$ cat config.mk
export PLATFORM = ihp-sg13g2
export DESIGN_NAME = wb_interconnect_flat
export DESIGN_NICKNAME = d
export VERILOG_FILES = /design/src/rtl/wb_ic_pkg.sv /design/src/rtl/wb_interconnect_if.sv /design/src/rtl/wb_ic_decoder.sv /design/src/rtl/wb_interconnect.sv /design/src/flat_wrapper.sv
export SDC_FILE = /design/constraint.sdc
export NUM_CORES = 1
export LEC_CHECK = 0
export BUFFER_PORTS_ARGS = -buffer_cell sg13g2_buf_2
export CAP_MARGIN = 20
export CORE_ASPECT_RATIO = 0.8
export CORE_UTILIZATION = 42
export CTS_CLUSTER_SIZE = 5
export DETAILED_ROUTE_END_ITERATION = 8
export HOLD_SLACK_MARGIN = 0.15
export PLACE_DENSITY = 0.94
export SYNTH_ARGS = -nofsm -noshare
export SYNTH_HDL_FRONTEND = slang
export SYNTH_SLANG_ARGS = --single-unit
$ cat constraint.sdc
create_clock -name clk_i -period 2.3 [get_ports clk_i]
set_clock_uncertainty 0.1 [all_clocks]
set_input_delay 0.115 -clock clk_i [delete_from_list [all_inputs] [get_ports clk_i]]
set_output_delay 0.115 -clock clk_i [all_outputs]
set_load 0.02 [all_outputs]
$ cat src/rtl/wb_ic_pkg.sv
// Shared types for the Wishbone interconnect: FSM state encoding, fault type codes
// and the width helper used to size the slave timeout counter.
package wb_ic_pkg;

  typedef enum logic [1:0] {
    StIdle      = 2'd0,
    StDecodeErr = 2'd1,
    StActive    = 2'd2,
    StTimeout   = 2'd3
  } ic_state_e;

  typedef enum logic {
    FaultDecode  = 1'b0,
    FaultTimeout = 1'b1
  } fault_type_e;

  function automatic int unsigned clog2(input int unsigned value);
    int unsigned width;
    width = 0;
    while ((64'd1 << width) < 64'(value)) width++;
    return width;
  endfunction

endpackage

$ cat src/rtl/wb_interconnect_if.sv
// Wishbone master-side and slave-side bundle for wb_interconnect.
// Modports: master (bus master), slave (slave array), ic (the interconnect itself).
interface wb_interconnect_if #(
  parameter int unsigned N_SLAVES = 4,
  parameter int unsigned ADDR_W   = 32,
  parameter int unsigned DATA_W   = 32
);

  logic [ADDR_W-1:0]          m_addr_i;
  logic [DATA_W-1:0]          m_dat_i;
  logic [DATA_W-1:0]          m_dat_o;
  logic                       m_we_i;
  logic [DATA_W/8-1:0]        m_sel_i;
  logic                       m_cyc_i;
  logic                       m_stb_i;
  logic                       m_lock_i;
  logic                       m_ack_o;
  logic                       m_err_o;
  logic                       m_rty_o;

  logic [ADDR_W-1:0]          s_addr_o;
  logic [DATA_W-1:0]          s_dat_o;
  logic                       s_we_o;
  logic [DATA_W/8-1:0]        s_sel_o;
  logic [N_SLAVES-1:0]        s_cyc_o;
  logic [N_SLAVES-1:0]        s_stb_o;
  logic [N_SLAVES*DATA_W-1:0] s_dat_i;
  logic [N_SLAVES-1:0]        s_ack_i;
  logic [N_SLAVES-1:0]        s_err_i;
  logic [N_SLAVES-1:0]        s_rty_i;

  modport master (
    output m_addr_i, m_dat_i, m_we_i, m_sel_i, m_cyc_i, m_stb_i, m_lock_i,
    input  m_dat_o, m_ack_o, m_err_o, m_rty_o
  );

  modport slave (
    input  s_addr_o, s_dat_o, s_we_o, s_sel_o, s_cyc_o, s_stb_o,
    output s_dat_i, s_ack_i, s_err_i, s_rty_i
  );

  modport ic (
    input  m_addr_i, m_dat_i, m_we_i, m_sel_i, m_cyc_i, m_stb_i, m_lock_i,
    output m_dat_o, m_ack_o, m_err_o, m_rty_o,
    output s_addr_o, s_dat_o, s_we_o, s_sel_o, s_cyc_o, s_stb_o,
    input  s_dat_i, s_ack_i, s_err_i, s_rty_i
  );

endinterface

$ cat src/rtl/wb_ic_decoder.sv
// Combinational address map check: slave index from the region field, hit only when the
// index is populated and every address bit above the field is zero.
module wb_ic_decoder #(
  parameter int unsigned N_SLAVES    = 4,
  parameter int unsigned ADDR_W      = 32,
  parameter int unsigned REGION_BITS = 8,
  parameter int unsigned IDX_W       = 2
) (
  input  logic [ADDR_W-1:0] addr_i,
  output logic              hit_o,
  output logic [IDX_W-1:0]  idx_o
);

  localparam int unsigned NumIdx   = 2 ** IDX_W;
  localparam int unsigned UpperLsb = REGION_BITS + IDX_W;

  logic [NumIdx-1:0] idx_valid;

  always_comb begin
    idx_valid = '0;
    for (int unsigned k = 0; k < NumIdx; k++) begin
      idx_valid[k] = (k < N_SLAVES);
    end
  end

  assign idx_o = addr_i[REGION_BITS +: IDX_W];
  assign hit_o = idx_valid[idx_o] && ((addr_i >> UpperLsb) == '0);

endmodule

$ cat src/rtl/wb_interconnect.sv
// Single-master, N-slave Wishbone classic interconnect with decode/timeout error answers
// and a saturating fault counter. Define WB_IC_FAULT_CAPTURE_EN to add fault address/type capture.
module wb_interconnect
  import wb_ic_pkg::*;
#(
  parameter int unsigned N_SLAVES       = 4,
  parameter int unsigned ADDR_W         = 32,
  parameter int unsigned DATA_W         = 32,
  parameter int unsigned REGION_BITS    = 8,
  parameter int unsigned IDX_W          = 2,
  parameter int unsigned TIMEOUT_CYCLES = 255
) (
  input  logic              clk_i,
  input  logic              ext_rst_i,
  wb_interconnect_if.ic     bus,
  output logic [7:0]        fault_count_o,
`ifdef WB_IC_FAULT_CAPTURE_EN
  output logic [ADDR_W-1:0] fault_addr_o,
  output logic              fault_type_o,
`endif
  output logic              busy_o
);

  localparam int unsigned    TmoW    = clog2(TIMEOUT_CYCLES + 1);
  localparam logic [TmoW-1:0] TmoLast = TmoW'(TIMEOUT_CYCLES - 1);

  ic_state_e        state_q;
  logic [IDX_W-1:0] idx_q;
  logic             cyc_q;
  logic             stb_q;
  logic [TmoW-1:0]  tmo_cnt_q;
  logic [7:0]       fault_cnt_q;

  logic             dec_hit;
  logic [IDX_W-1:0] dec_idx;

  wb_ic_decoder #(
    .N_SLAVES    (N_SLAVES),
    .ADDR_W      (ADDR_W),
    .REGION_BITS (REGION_BITS),
    .IDX_W       (IDX_W)
  ) u_decoder (
    .addr_i (bus.m_addr_i),
    .hit_o  (dec_hit),
    .idx_o  (dec_idx)
  );

  logic              sel_ack;
  logic              sel_err;
  logic              sel_rty;
  logic [DATA_W-1:0] sel_dat;

  always_comb begin
    sel_ack = 1'b0;
    sel_err = 1'b0;
    sel_rty = 1'b0;
    sel_dat = '0;
    bus.s_cyc_o = '0;
    bus.s_stb_o = '0;
    for (int unsigned k = 0; k < N_SLAVES; k++) begin
      bus.s_cyc_o[k] = cyc_q && (idx_q == IDX_W'(k));
      bus.s_stb_o[k] = stb_q && (idx_q == IDX_W'(k));
      if (idx_q == IDX_W'(k)) begin
        sel_ack = bus.s_ack_i[k];
        sel_err = bus.s_err_i[k];
        sel_rty = bus.s_rty_i[k];
        sel_dat = bus.s_dat_i[k*DATA_W +: DATA_W];
      end
    end
  end

  // A response only counts while the selected slave is strobed and the master still owns the bus.
  logic resp_valid;
  logic any_resp;
  logic req;
  logic dec_miss_enter;
  logic tmo_enter;
  logic [7:0] fault_cnt_inc;

  assign req            = bus.m_cyc_i && bus.m_stb_i;
  assign resp_valid     = (state_q == StActive) && stb_q && bus.m_cyc_i;
  assign any_resp       = resp_valid && (sel_ack || sel_err || sel_rty);
  assign dec_miss_enter = (state_q == StIdle) && req && !dec_hit;
  assign tmo_enter      = (state_q == StActive) && bus.m_cyc_i && !any_resp &&
                          (tmo_cnt_q == TmoLast);
  assign fault_cnt_inc  = (fault_cnt_q == 8'hFF) ? fault_cnt_q : fault_cnt_q + 8'd1;

  assign bus.s_addr_o = bus.m_addr_i;
  assign bus.s_dat_o  = bus.m_dat_i;
  assign bus.s_we_o   = bus.m_we_i;
  assign bus.s_sel_o  = bus.m_sel_i;

  // Err beats ack, ack beats rty.
  assign bus.m_err_o = (state_q == StDecodeErr) || (state_q == StTimeout) ||
                       (resp_valid && sel_err);
  assign bus.m_ack_o = resp_valid && sel_ack && !sel_err;
  assign bus.m_rty_o = resp_valid && sel_rty && !sel_err && !sel_ack;
  assign bus.m_dat_o = (state_q == StActive) ? sel_dat : '0;

  assign fault_count_o = fault_cnt_q;
  assign busy_o        = (state_q != StIdle);

  always_ff @(posedge clk_i or negedge ext_rst_i) begin
    if (!ext_rst_i) begin
      state_q     <= StIdle;
      idx_q       <= '0;
      cyc_q       <= 1'b0;
      stb_q       <= 1'b0;
      tmo_cnt_q   <= '0;
      fault_cnt_q <= '0;
    end else begin
      unique case (state_q)
        StIdle: begin
          if (req) begin
            idx_q     <= dec_idx;
            tmo_cnt_q <= '0;
            if (dec_hit) begin
              state_q <= StActive;
              cyc_q   <= 1'b1;
              stb_q   <= 1'b1;
            end else begin
              state_q     <= StDecodeErr;
              fault_cnt_q <= fault_cnt_inc;
            end
          end
        end
        StActive: begin
          if (!bus.m_cyc_i) begin
            state_q <= StIdle;
            cyc_q   <= 1'b0;
            stb_q   <= 1'b0;
          end else if (any_resp) begin
            tmo_cnt_q <= '0;
            stb_q     <= 1'b0;
            if (!bus.m_lock_i) begin
              state_q <= StIdle;
              cyc_q   <= 1'b0;
            end
          end else if (tmo_enter) begin
            state_q     <= StTimeout;
            cyc_q       <= 1'b0;
            stb_q       <= 1'b0;
            fault_cnt_q <= fault_cnt_inc;
          end else if (!stb_q && bus.m_stb_i) begin
            // Locked follow-on access reuses the held index.
            stb_q     <= 1'b1;
            tmo_cnt_q <= '0;
          end else begin
            tmo_cnt_q <= tmo_cnt_q + TmoW'(1);
          end
        end
        StDecodeErr, StTimeout: begin
          state_q <= StIdle;
        end
        default: state_q <= StIdle;
      endcase
    end
  end

`ifdef WB_IC_FAULT_CAPTURE_EN
  always_ff @(posedge clk_i or negedge ext_rst_i) begin
    if (!ext_rst_i) begin
      fault_addr_o <= '0;
      fault_type_o <= FaultDecode;
    end else if (dec_miss_enter) begin
      fault_addr_o <= bus.m_addr_i;
      fault_type_o <= FaultDecode;
    end else if (tmo_enter) begin
      fault_addr_o <= bus.m_addr_i;
      fault_type_o <= FaultTimeout;
    end
  end
`else
  logic unused_dec_miss;
  assign unused_dec_miss = dec_miss_enter;
`endif

endmodule

$ cat src/flat_wrapper.sv
// flat-port wrapper written by rule: the top's interface ports become plain ports
module wb_interconnect_flat import wb_ic_pkg::*;
#(
  parameter int unsigned N_SLAVES       = 4,
  parameter int unsigned ADDR_W         = 32,
  parameter int unsigned DATA_W         = 32,
  parameter int unsigned REGION_BITS    = 8,
  parameter int unsigned IDX_W          = 2,
  parameter int unsigned TIMEOUT_CYCLES = 255
)
  (clk_i, ext_rst_i, fault_count_o, busy_o, bus_m_addr_i, bus_m_dat_i, bus_m_we_i, bus_m_sel_i, bus_m_cyc_i, bus_m_stb_i, bus_m_lock_i, bus_m_dat_o, bus_m_ack_o, bus_m_err_o, bus_m_rty_o, bus_s_addr_o, bus_s_dat_o, bus_s_we_o, bus_s_sel_o, bus_s_cyc_o, bus_s_stb_o, bus_s_dat_i, bus_s_ack_i, bus_s_err_i, bus_s_rty_i);
  wb_interconnect_if #(.N_SLAVES(N_SLAVES), .ADDR_W(ADDR_W), .DATA_W(DATA_W)) bus_i ();
  input  logic clk_i;
  input  logic ext_rst_i;
  output logic [7:0] fault_count_o;
  output logic busy_o;
  input wire logic [$bits(bus_i.m_addr_i)-1:0] bus_m_addr_i;
  input wire logic [$bits(bus_i.m_dat_i)-1:0] bus_m_dat_i;
  input wire logic [$bits(bus_i.m_we_i)-1:0] bus_m_we_i;
  input wire logic [$bits(bus_i.m_sel_i)-1:0] bus_m_sel_i;
  input wire logic [$bits(bus_i.m_cyc_i)-1:0] bus_m_cyc_i;
  input wire logic [$bits(bus_i.m_stb_i)-1:0] bus_m_stb_i;
  input wire logic [$bits(bus_i.m_lock_i)-1:0] bus_m_lock_i;
  output wire logic [$bits(bus_i.m_dat_o)-1:0] bus_m_dat_o;
  output wire logic [$bits(bus_i.m_ack_o)-1:0] bus_m_ack_o;
  output wire logic [$bits(bus_i.m_err_o)-1:0] bus_m_err_o;
  output wire logic [$bits(bus_i.m_rty_o)-1:0] bus_m_rty_o;
  output wire logic [$bits(bus_i.s_addr_o)-1:0] bus_s_addr_o;
  output wire logic [$bits(bus_i.s_dat_o)-1:0] bus_s_dat_o;
  output wire logic [$bits(bus_i.s_we_o)-1:0] bus_s_we_o;
  output wire logic [$bits(bus_i.s_sel_o)-1:0] bus_s_sel_o;
  output wire logic [$bits(bus_i.s_cyc_o)-1:0] bus_s_cyc_o;
  output wire logic [$bits(bus_i.s_stb_o)-1:0] bus_s_stb_o;
  input wire logic [$bits(bus_i.s_dat_i)-1:0] bus_s_dat_i;
  input wire logic [$bits(bus_i.s_ack_i)-1:0] bus_s_ack_i;
  input wire logic [$bits(bus_i.s_err_i)-1:0] bus_s_err_i;
  input wire logic [$bits(bus_i.s_rty_i)-1:0] bus_s_rty_i;
  assign bus_i.m_addr_i = bus_m_addr_i;
  assign bus_i.m_dat_i = bus_m_dat_i;
  assign bus_i.m_we_i = bus_m_we_i;
  assign bus_i.m_sel_i = bus_m_sel_i;
  assign bus_i.m_cyc_i = bus_m_cyc_i;
  assign bus_i.m_stb_i = bus_m_stb_i;
  assign bus_i.m_lock_i = bus_m_lock_i;
  assign bus_m_dat_o = bus_i.m_dat_o;
  assign bus_m_ack_o = bus_i.m_ack_o;
  assign bus_m_err_o = bus_i.m_err_o;
  assign bus_m_rty_o = bus_i.m_rty_o;
  assign bus_s_addr_o = bus_i.s_addr_o;
  assign bus_s_dat_o = bus_i.s_dat_o;
  assign bus_s_we_o = bus_i.s_we_o;
  assign bus_s_sel_o = bus_i.s_sel_o;
  assign bus_s_cyc_o = bus_i.s_cyc_o;
  assign bus_s_stb_o = bus_i.s_stb_o;
  assign bus_i.s_dat_i = bus_s_dat_i;
  assign bus_i.s_ack_i = bus_s_ack_i;
  assign bus_i.s_err_i = bus_s_err_i;
  assign bus_i.s_rty_i = bus_s_rty_i;
  wb_interconnect #(.N_SLAVES(N_SLAVES), .ADDR_W(ADDR_W), .DATA_W(DATA_W), .REGION_BITS(REGION_BITS), .IDX_W(IDX_W), .TIMEOUT_CYCLES(TIMEOUT_CYCLES)) u_core (.clk_i(clk_i), .ext_rst_i(ext_rst_i), .bus(bus_i), .fault_count_o(fault_count_o), .busy_o(busy_o));
endmodule
==> results of run 1 <==
==> cell families after synthesis <==
group,synth area share [%]
simple gates,26.73
buf+inv,16.55
mux,27.83
compound gates,6.698
flops,21.06
xor+xnor,1.134
==> per-stage QoR <==
step / cell area (um^2) / cells / utilization, %
CTS: 7651 / 578 / 65.89
global placement: 6702 / 518 / 57.72
finish: 7651 / 578 / 65.89
floorplan: 5118 / 349 / -
global route: 7651 / 578 / 65.89
detailed placement: 6702 / 518 / 57.72
==> path summary, 6_finish.rpt <==
path                                                end
max in group asynchronous           u_core.tmo_cnt_q[3]
worst max-delay path                    bus_m_dat_o[12]
worst min-delay path                       u_core.cyc_q
worst max register to register        u_core.state_q[1]
min in group asynchronous                  u_core.stb_q
worst min register to register  u_core.fault_count_o[3]
==> worst register-to-register path: stages, from the launching register on <==
cell	delay (ns)
dfrbpq_1	0.30
mux4_1	0.35
nor4_1	0.20
a221oi_1	0.21
buf_1	0.17
nand2_1	0.08
nand2_1	0.05
dlygate4sd3_1	0.38
==> area by class of cell <==
cell class	instances	area share, %
clock buffer	5	0.9485
clock inverter	2	0.1423
inverter	8	0.5691
multi-input combinational	220	41.74
sequential	22	14.09
timing repair buffer	321	42.52
==> sequential cells by signal, indices dropped and copies added (netlist names) <==
register / flops
u_core.state_q: 2
u_core.tmo_cnt_q: 8
u_core.fault_count_o: 8
u_core.idx_q: 2
u_core.stb_q: 1
u_core.cyc_q: 1
==> routing by layer <==
| metal | global-route usage [%] | up-vias | share of wire, % |
|---|---|---|---|
| Metal5 | 0 | - | 0.053 |
| Metal4 | 3.456 | 2 | 9.5 |
| Metal3 | 19.06 | 265 | 37 |
| Metal2 | 39.27 | 1818 | 53 |
| Metal1 | - | 1703 | - |
==> report_power, final <==
group | internal [mW] | total [mW] | switching, mW
sequential | 0.580 | 0.624 | 0.0442
clock | 0.0828 | 0.171 | 0.0879
combinational | 0.423 | 0.747 | 0.324
total | 1.09 | 1.54 | 0.456
==> placed cells by master (no fill, tap or decap) <==
cell type	synthesis	routed
nand4_1	13	13
mux4_1	35	35
nor4_1	10	10
inv_1	8	10
buf_4	2	5
or2_1	1	1
a22oi_1	3	3
nor2b_1	4	4
and2_1	42	42
buf_1	90	24
a221oi_1	1	1
xor2_1	3	3
nor3_1	3	3
mux2_1	5	5
nor3_2	1	1
o21ai_1	13	13
nand3b_1	12	12
and4_1	3	3
or3_1	1	1
or4_1	1	1
a21o_1	2	2
and3_1	3	3
a21oi_2	3	3
nand2_1	15	15
a21oi_1	12	12
buf_2	3	244
nor2_1	12	12
xnor2_1	1	1
dfrbpq_1	22	22
dlygate4sd3_1	0	53
nand3_1	18	18
nand2b_1	3	3
==> what timing repair did <==
action                                 in CTS  in global routing
hold buffers                               53                  0
setup endpoints to repair                   0                  0
endpoints found under the hold margin      53                  0
==> results.cfg, run 1 <==
[floorplanning]
initial_utilization_pct = 44.08
rows = 25
die_h_um = 133.7
fp.coreArea_mm2 = 0.01161
io_pins = 335
die_area_mm2 = 0.02119
nWellTaps = 0
dieWidth_um = 158.4

[yosys]
avgSynthCellArea_um2 = 14.67
synth_area_leader_cell = mux4_1
synth_cell_type_count = 32
yosys_warnings = 1
yosysMostFrequentCell = buf_1
synth_area_leaders = mux4_1 26%, dfrbpq_1 21%, buf_1 13%
synth_top_area_share_pct = 26.06
synth_flop_cell = dfrbpq_1
syn-cell-area_mm2 = 0.005118
synth.top_cells.by_count = 90 x buf_1, 42 x and2_1, 35 x mux4_1
syn_inst = 349
yosysSeqAreaShare_pct = 21.06
synth-seq-cells = 22
syn-num-nets = 563

[route]
wl_per_cell_um = 42.15
firstDrtPassIters = 4
wl_um = 24360
vias = 3788
drcViolationCount = 0
dr_wl_metal4_um = 2325
drt_iter0_drc = 361
drtAntennaViolNets = 0
wl_metal2_um = 12960
vias_per_cell = 6.554
wl_metal3_um = 9059

[global_route]
antenna_found_initial = 0
grt_max_degree = 9
overflow = 0
grt_pass1_wl_um = 33110
grt_pass1_vias = 3724
grtUsageTotal_pct = 14.59

[sta]
layout_setup_ws_ns = 0.2741
hold_viol = 0
min_period_ns = 2.026
period_share_pct = 88.08
tns_ns = 0
tightest_slew_ns = 0.4656
rsz0062_at_grt = false
slew_violations = 0
drv_fanout = 0
clock.fmax_mhz = 493.6
slew_headroom_pct = 81.43
setup_viol = 0
fin_hold_ws_ns = 0.2197

[critical_path]
endpoint_kind = output port
slowest_delay_ns = 0.32
rr_worst_depth = 7
crit_fanout = 8
critPathRequiredTime_ns = 2.09
r2r-start = u_core.idx_q[1]
start_kind = register
setup.worst_path.start = u_core.idx_q[1]
path_buf_inv = 4
worstPathArrival_ns = 1.81
cpMaxStageDelayCell = buf_1
cp_common_cell = buf_1
rrSetupSlack_ns = 0.34
crit_chain = buf_1 > buf_1 > buf_1 > mux4_1 > and2_1 > buf_2
critPathKind = reg -> out
crit_family = buffers and inverters
cp_num_cells = 6

[status]
status = completed

[placed_design]
numPortBuffers = 244
place_hpwl_um = 17150
dpl_worst_slack_ns = 0.5243
gp_congestion = 0.6110

[clocking]
post_cts_resized = 0
root_buffer = buf_4
htree_levels = 2
cts_tree = built
cts_setup_buffers = 0
cts_made_buffers = 5
clock_path_buffers = 2
cts.sinks = 22
clk_pin_slew_ns = 0.05
clk-insertion-delay-late_ns = 0.19

[layout]
antenna_cells = 0
nets = 792
seq_area_mm2 = 0.001078
multi_input_area_mm2 = 0.003193
drive_gt1_share_pct = 43.77
syn2layout_area_growth_pct = 49.49
fill_cells = 553

[run]
cap_violations = 0

[worst_hold_path]
hold_depth = 6
holdCritStartpoint = bus_m_addr_i[22]
hold_class = in -> reg

[power_and_ir_drop]
total_power_mw = 1.542
leakage_nw = 319.0
p_per_area_mw_per_mm2 = 201.6
ir_drop_v = 0.003699
No activity file was read; power rests on OpenSTA's default activity.
==> inputs of run 2 (changes only) <==
- PLACE_DENSITY: 0.94 -> 0.9
- RECOVER_POWER: unset -> 50
==> run 2 against run 1 <==
Flip-flop and latch count unchanged. Largest cell class is now multi-input combinational cells. Routed wire length up 0.80%. Worst setup slack got worse by 0.062 ns. Via count is 1.3% higher. Die area unchanged. Cell count shrank 0.35%. Critical endpoint is now bus_m_dat_o[13]. Design area shrank 1.0%. Hold slack got worse by 0.049 ns. Sequential power rose by 0.8%. Power shrank 0.49%. Combinational power fell by 2%. Critical path type unchanged. Core utilization decreased by 0.69 points.
==> results.cfg, run 2 (synthesized netlist as in run 1, its figures left out) <==
[power_and_ir_drop]
seqPwrFrac_pct = 41.0
pwr-share-comb_pct = 47.9
power_switching_share_pct = 30.11
intPower_mw = 1.072
leakage_nw = 315.1
ir_drop_v = 0.002637
p_switching_uw = 462.0
p_per_area_mw_per_mm2 = 202.7
pwr-share-clk_pct = 11.2

[sta]
slew_headroom_pct = 80.63
period_share_pct = 90.78
tightest_slew_ns = 0.4856
clock.fmax_mhz = 479.0
slew_violations = 0
min_period_ns = 2.088
rsz0062_at_grt = false
setup_viol = 0
hold_viol = 0
drv_fanout = 0
tns_ns = 0

[placed_design]
postPlaceCellArea_mm2 = 0.006695
gp_congestion = 0.6271
place_hpwl_um = 17530
numPortBuffers = 244

[route]
vias = 3837
wl_um = 24560
dr.max_layer_used = Metal5
firstDrtPassIters = 4
wl_metal3_um = 9606
wl_metal2_um = 12980
drtAntennaViolNets = 0
drt_iter0_drc = 463
dr_wl_metal4_um = 1955
drcViolationCount = 0
vias_per_cell = 6.661
wl_per_cell_um = 42.63

[clocking]
htree_levels = 2
cts.sinks = 22
cts_made_buffers = 5
clk_pin_slew_ns = 0.05
clk-insertion-delay-late_ns = 0.19
cts_setup_buffers = 0
root_buffer = buf_4
clock_path_buffers = 2
cts_tree = built

[floorplanning]
die_h_um = 133.7
dieWidth_um = 158.4
io_pins = 335
nWellTaps = 0
initial_utilization_pct = 44.08
fp.coreArea_mm2 = 0.01161
rows = 25
die_area_mm2 = 0.02119

[layout]
antenna_cells = 0
mostFrequentLayoutCell = buf_2
drive_gt1_share_pct = 38.54
nets = 790
layout_common_cells = 213 x buf_2, 54 x buf_1, 52 x dlygate4sd3_1, 42 x and2_1, 35 x mux4_1
stdcell_area_mm2 = 0.007571
fill_cells = 585
syn2layout_area_growth_pct = 47.93

[critical_path]
cp_common_cell = buf_1
crit_chain = buf_1 > buf_1 > buf_1 > buf_1 > mux4_1 > and2_1 > buf_2
start_kind = register
crit_fanout = 8
endpoint_kind = output port
worstPathArrival_ns = 1.87
cpMaxStageDelayCell = buf_1
critPathRequiredTime_ns = 2.09
slowest_delay_ns = 0.27
critPathKind = reg -> out

[global_route]
grtUsageTotal_pct = 14.68
antenna_found_initial = 0
grt_pass1_wl_um = 33400
grt_pass1_vias = 3785
grt_max_degree = 9
overflow = 0

[run]
cap_violations = 0

[worst_hold_path]
hold_class = in -> reg

[status]
status = completed
-- run 2: worst paths after layout --
| kind | from | to | slack (ns) | depth (start not counted) |
|---|---|---|---|---|
| min reg2reg | u_core.fault_count_o[1] | u_core.fault_count_o[1] | 0.24 | 1 |
| max | u_core.idx_q[0] | bus_m_dat_o[13] | 0.21 | 7 |
| max reg2reg | u_core.idx_q[1] | u_core.state_q[1] | 0.45 | 7 |
| min | bus_m_lock_i | u_core.cyc_q | 0.17 | 4 |
| min in group asynchronous | ext_rst_i | u_core.tmo_cnt_q[1] | 0.45 | 2 |
| max in group asynchronous | ext_rst_i | u_core.fault_count_o[6] | 1.16 | 4 |
-- run 2: per-layer routing --
metal,track usage (%),vias up
Metal5,0,-
Metal1,-,1694
Metal2,38.78,1894
Metal3,20.32,247
Metal4,2.641,2
-- run 2: final cells by class --
class / count / area, um^2 / area share (%)
Multi-Input combinational cell: 220 / 3193 / 42.18
Timing Repair Buffer: 319 / 3173 / 41.91
Sequential cell: 22 / 1078 / 14.23
Clock buffer: 5 / 72.58 / 0.9585
Inverter: 8 / 43.55 / 0.5751
Clock inverter: 2 / 10.89 / 0.1438
-- run 2: power groups by stage --
| stage | Clock, mW | Sequential (mW) | Combinational [mW] |
|---|---|---|---|
| floorplan | 0 | 0.640 | 0.454 |
| global placement | 0 | 0.626 | 0.625 |
| detailed placement | 0 | 0.629 | 0.644 |
| CTS | 0.173 | 0.622 | 0.727 |
| global route | 0.191 | 0.635 | 0.768 |
| finish | 0.171 | 0.629 | 0.734 |
-- run 2: critical path, delay by kind of cell (launching register included) --
family | cells | cell delay [ns]
buffers and inverters | 5 | 1.14
DFF | 1 | 0.26
muxes | 1 | 0.20
and+or+nand+nor | 1 | 0.09
-- run 2: timing repair --
item                      in CTS  in global routing
hold endpoints to repair      52                  0
resized for setup              0                  0
hold buffers                  52                  0
-- run 2: stage by stage --
step	cells	worst slack, ns	util (%)	total power, mW	hold WS (ns)
3_5_place_dp	517	0.4411	57.66	1.273	0.1301
5_1_grt	576	0.1052	65.20	1.595	0.1637
2_1_floorplan	349	0.9793	-	1.094	0.1106
3_3_place_gp	517	0.5503	57.66	1.251	0.1301
4_1_cts	576	0.2245	65.69	1.522	0.1685
6_report	576	0.2121	65.20	1.535	0.1711
==> inputs of run 3 (changes only) <==
- CELL_PAD_IN_SITES_DETAIL_PLACEMENT: unset -> 1
- CELL_PAD_IN_SITES_GLOBAL_PLACEMENT: unset -> 2
- CORE_UTILIZATION: 42 -> 21
- PLACE_DENSITY: 0.9 -> 0.88
==> run 3 against run 2 <==
Count of clock-buffer cells in the layout unchanged. Clock power grew 61%. Die area is 73% higher. Hold slack gained 0.014 ns. Highest routed layer is now Metal4.
==> results.cfg, run 3 (synthesized netlist as in run 1, its figures left out) <==
[route]
wl_metal3_um = 9940
drt_iter0_drc = 222
vias = 3531
wl_metal2_um = 14330
dr_wl_metal4_um = 369
firstDrtPassIters = 4
wl_um = 24640
drtAntennaViolNets = 0
vias_per_cell = 6.162
wl_per_cell_um = 43.00
drcViolationCount = 0

[layout]
drive_gt1_share_pct = 38.39
final_core_util_pct = 31.90
layout_common_cells = 211 x buf_2, 56 x buf_1, 49 x dlygate4sd3_1, 42 x and2_1, 35 x mux4_1
fill_cells = 1790
mostFrequentLayoutCell = buf_2
stdcell_area_mm2 = 0.007564
nets = 787
finalNonFillerCells = 573
antenna_cells = 0
syn2layout_area_growth_pct = 47.78

[global_route]
overflow = 0
grt_max_degree = 9
grtUsageTotal_pct = 8.447
grt_pass1_vias = 3877
antenna_found_initial = 0
grt_pass1_wl_um = 33900

[power_and_ir_drop]
ir_drop_v = 0.002149
total_power_mw = 1.632
p_per_area_mw_per_mm2 = 215.8
leakage_nw = 1003

[clocking]
cts.sinks = 22
clock_path_buffers = 2
cts_setup_buffers = 0
root_buffer = buf_8
clk_pin_slew_ns = 0.03
cts_tree = built
clk-insertion-delay-late_ns = 0.15
htree_levels = 2
cts_made_buffers = 5

[worst_hold_path]
hold_depth = 4
hold_class = in -> reg
holdCritStartpoint = bus_m_stb_i
hold_path_end = u_core.stb_q

[sta]
fin_hold_ws_ns = 0.1850
setup_viol = 0
layout_setup_ws_ns = 0.4988
slew_headroom_pct = 79.34
min_period_ns = 1.801
tns_ns = 0
period_share_pct = 78.31
hold_viol = 0
tightest_slew_ns = 0.5180
clock.fmax_mhz = 555.2
drv_fanout = 0
slew_violations = 0
rsz0062_at_grt = false

[placed_design]
gp_congestion = 0.6285
dpl_worst_slack_ns = 0.6515
place_hpwl_um = 18360
dp.cells = 517
postPlaceCellArea_mm2 = 0.006695
numPortBuffers = 244

[critical_path]
start_kind = register
rr_worst_depth = 5
worstPathArrival_ns = 1.59
critPathKind = reg -> out
critPathRequiredTime_ns = 2.09
reg2reg_to = u_core.tmo_cnt_q[1]
crit_fanout = 8
endpoint_kind = output port
rrSetupSlack_ns = 0.61
r2r-start = u_core.tmo_cnt_q[1]

[floorplanning]
dieWidth_um = 209.5
rows = 36
fp.coreArea_mm2 = 0.02371
nWellTaps = 0
io_pins = 335
die_h_um = 174.6
die_area_mm2 = 0.03659
initial_utilization_pct = 21.59

[run]
cap_violations = 0

[status]
status = completed
run 3: what timing repair did:
item                      4_1_cts  5_1_grt
gates resized for setup         0        0
hold endpoints to repair       52        0
hold buffers                   49        0
run 3: area by class of cell:
cell class,instances,area (um^2),share of cell area (%)
Sequential cell,22,1078,14.25
Clock buffer,5,117.9,1.559
Inverter,8,43.55,0.5757
Clock inverter,2,10.89,0.1439
Timing Repair Buffer,316,3121,41.26
Multi-Input combinational cell,220,3193,42.22
run 3: worst max-delay path by stage:
stage                                   start                       to  slack, ns  cells past startpoint
after floorplan               u_core.idx_q[1]          bus_m_dat_o[18]       0.98                      5
after global placement    u_core.tmo_cnt_q[1]  u_core.fault_count_o[5]       0.70                      5
after detailed placement      u_core.idx_q[1]      u_core.tmo_cnt_q[5]       0.65                      6
after CTS                     u_core.idx_q[0]           bus_m_dat_o[7]       0.49                      6
after global routing              bus_m_cyc_i  u_core.fault_count_o[4]       0.35                      7
final                         u_core.idx_q[0]           bus_m_dat_o[3]       0.50                      6
run 3: critical path, cell delays in order, from the launching register on:
cell and delay (ns):
dfrbpq_1 0.25, buf_1 0.24, buf_1 0.28, buf_1 0.27, mux4_1 0.19, and2_1 0.10
buf_2 0.10
run 3: power by group:
group / switching, mW / internal (mW) / total [mW]
clock: 0.111 / 0.163 / 0.275
sequential: 0.0445 / 0.582 / 0.627
combinational: 0.322 / 0.408 / 0.730
total: 0.478 / 1.15 / 1.63
run 3: per-layer routing:
layer	vias to the layer above	share of wire, %	track usage, %
Metal1	1688	-	-
Metal2	1778	58	22.68
Metal3	65	40	12.25
Metal4	0	1.5	0.09719
Metal5	-	0	0
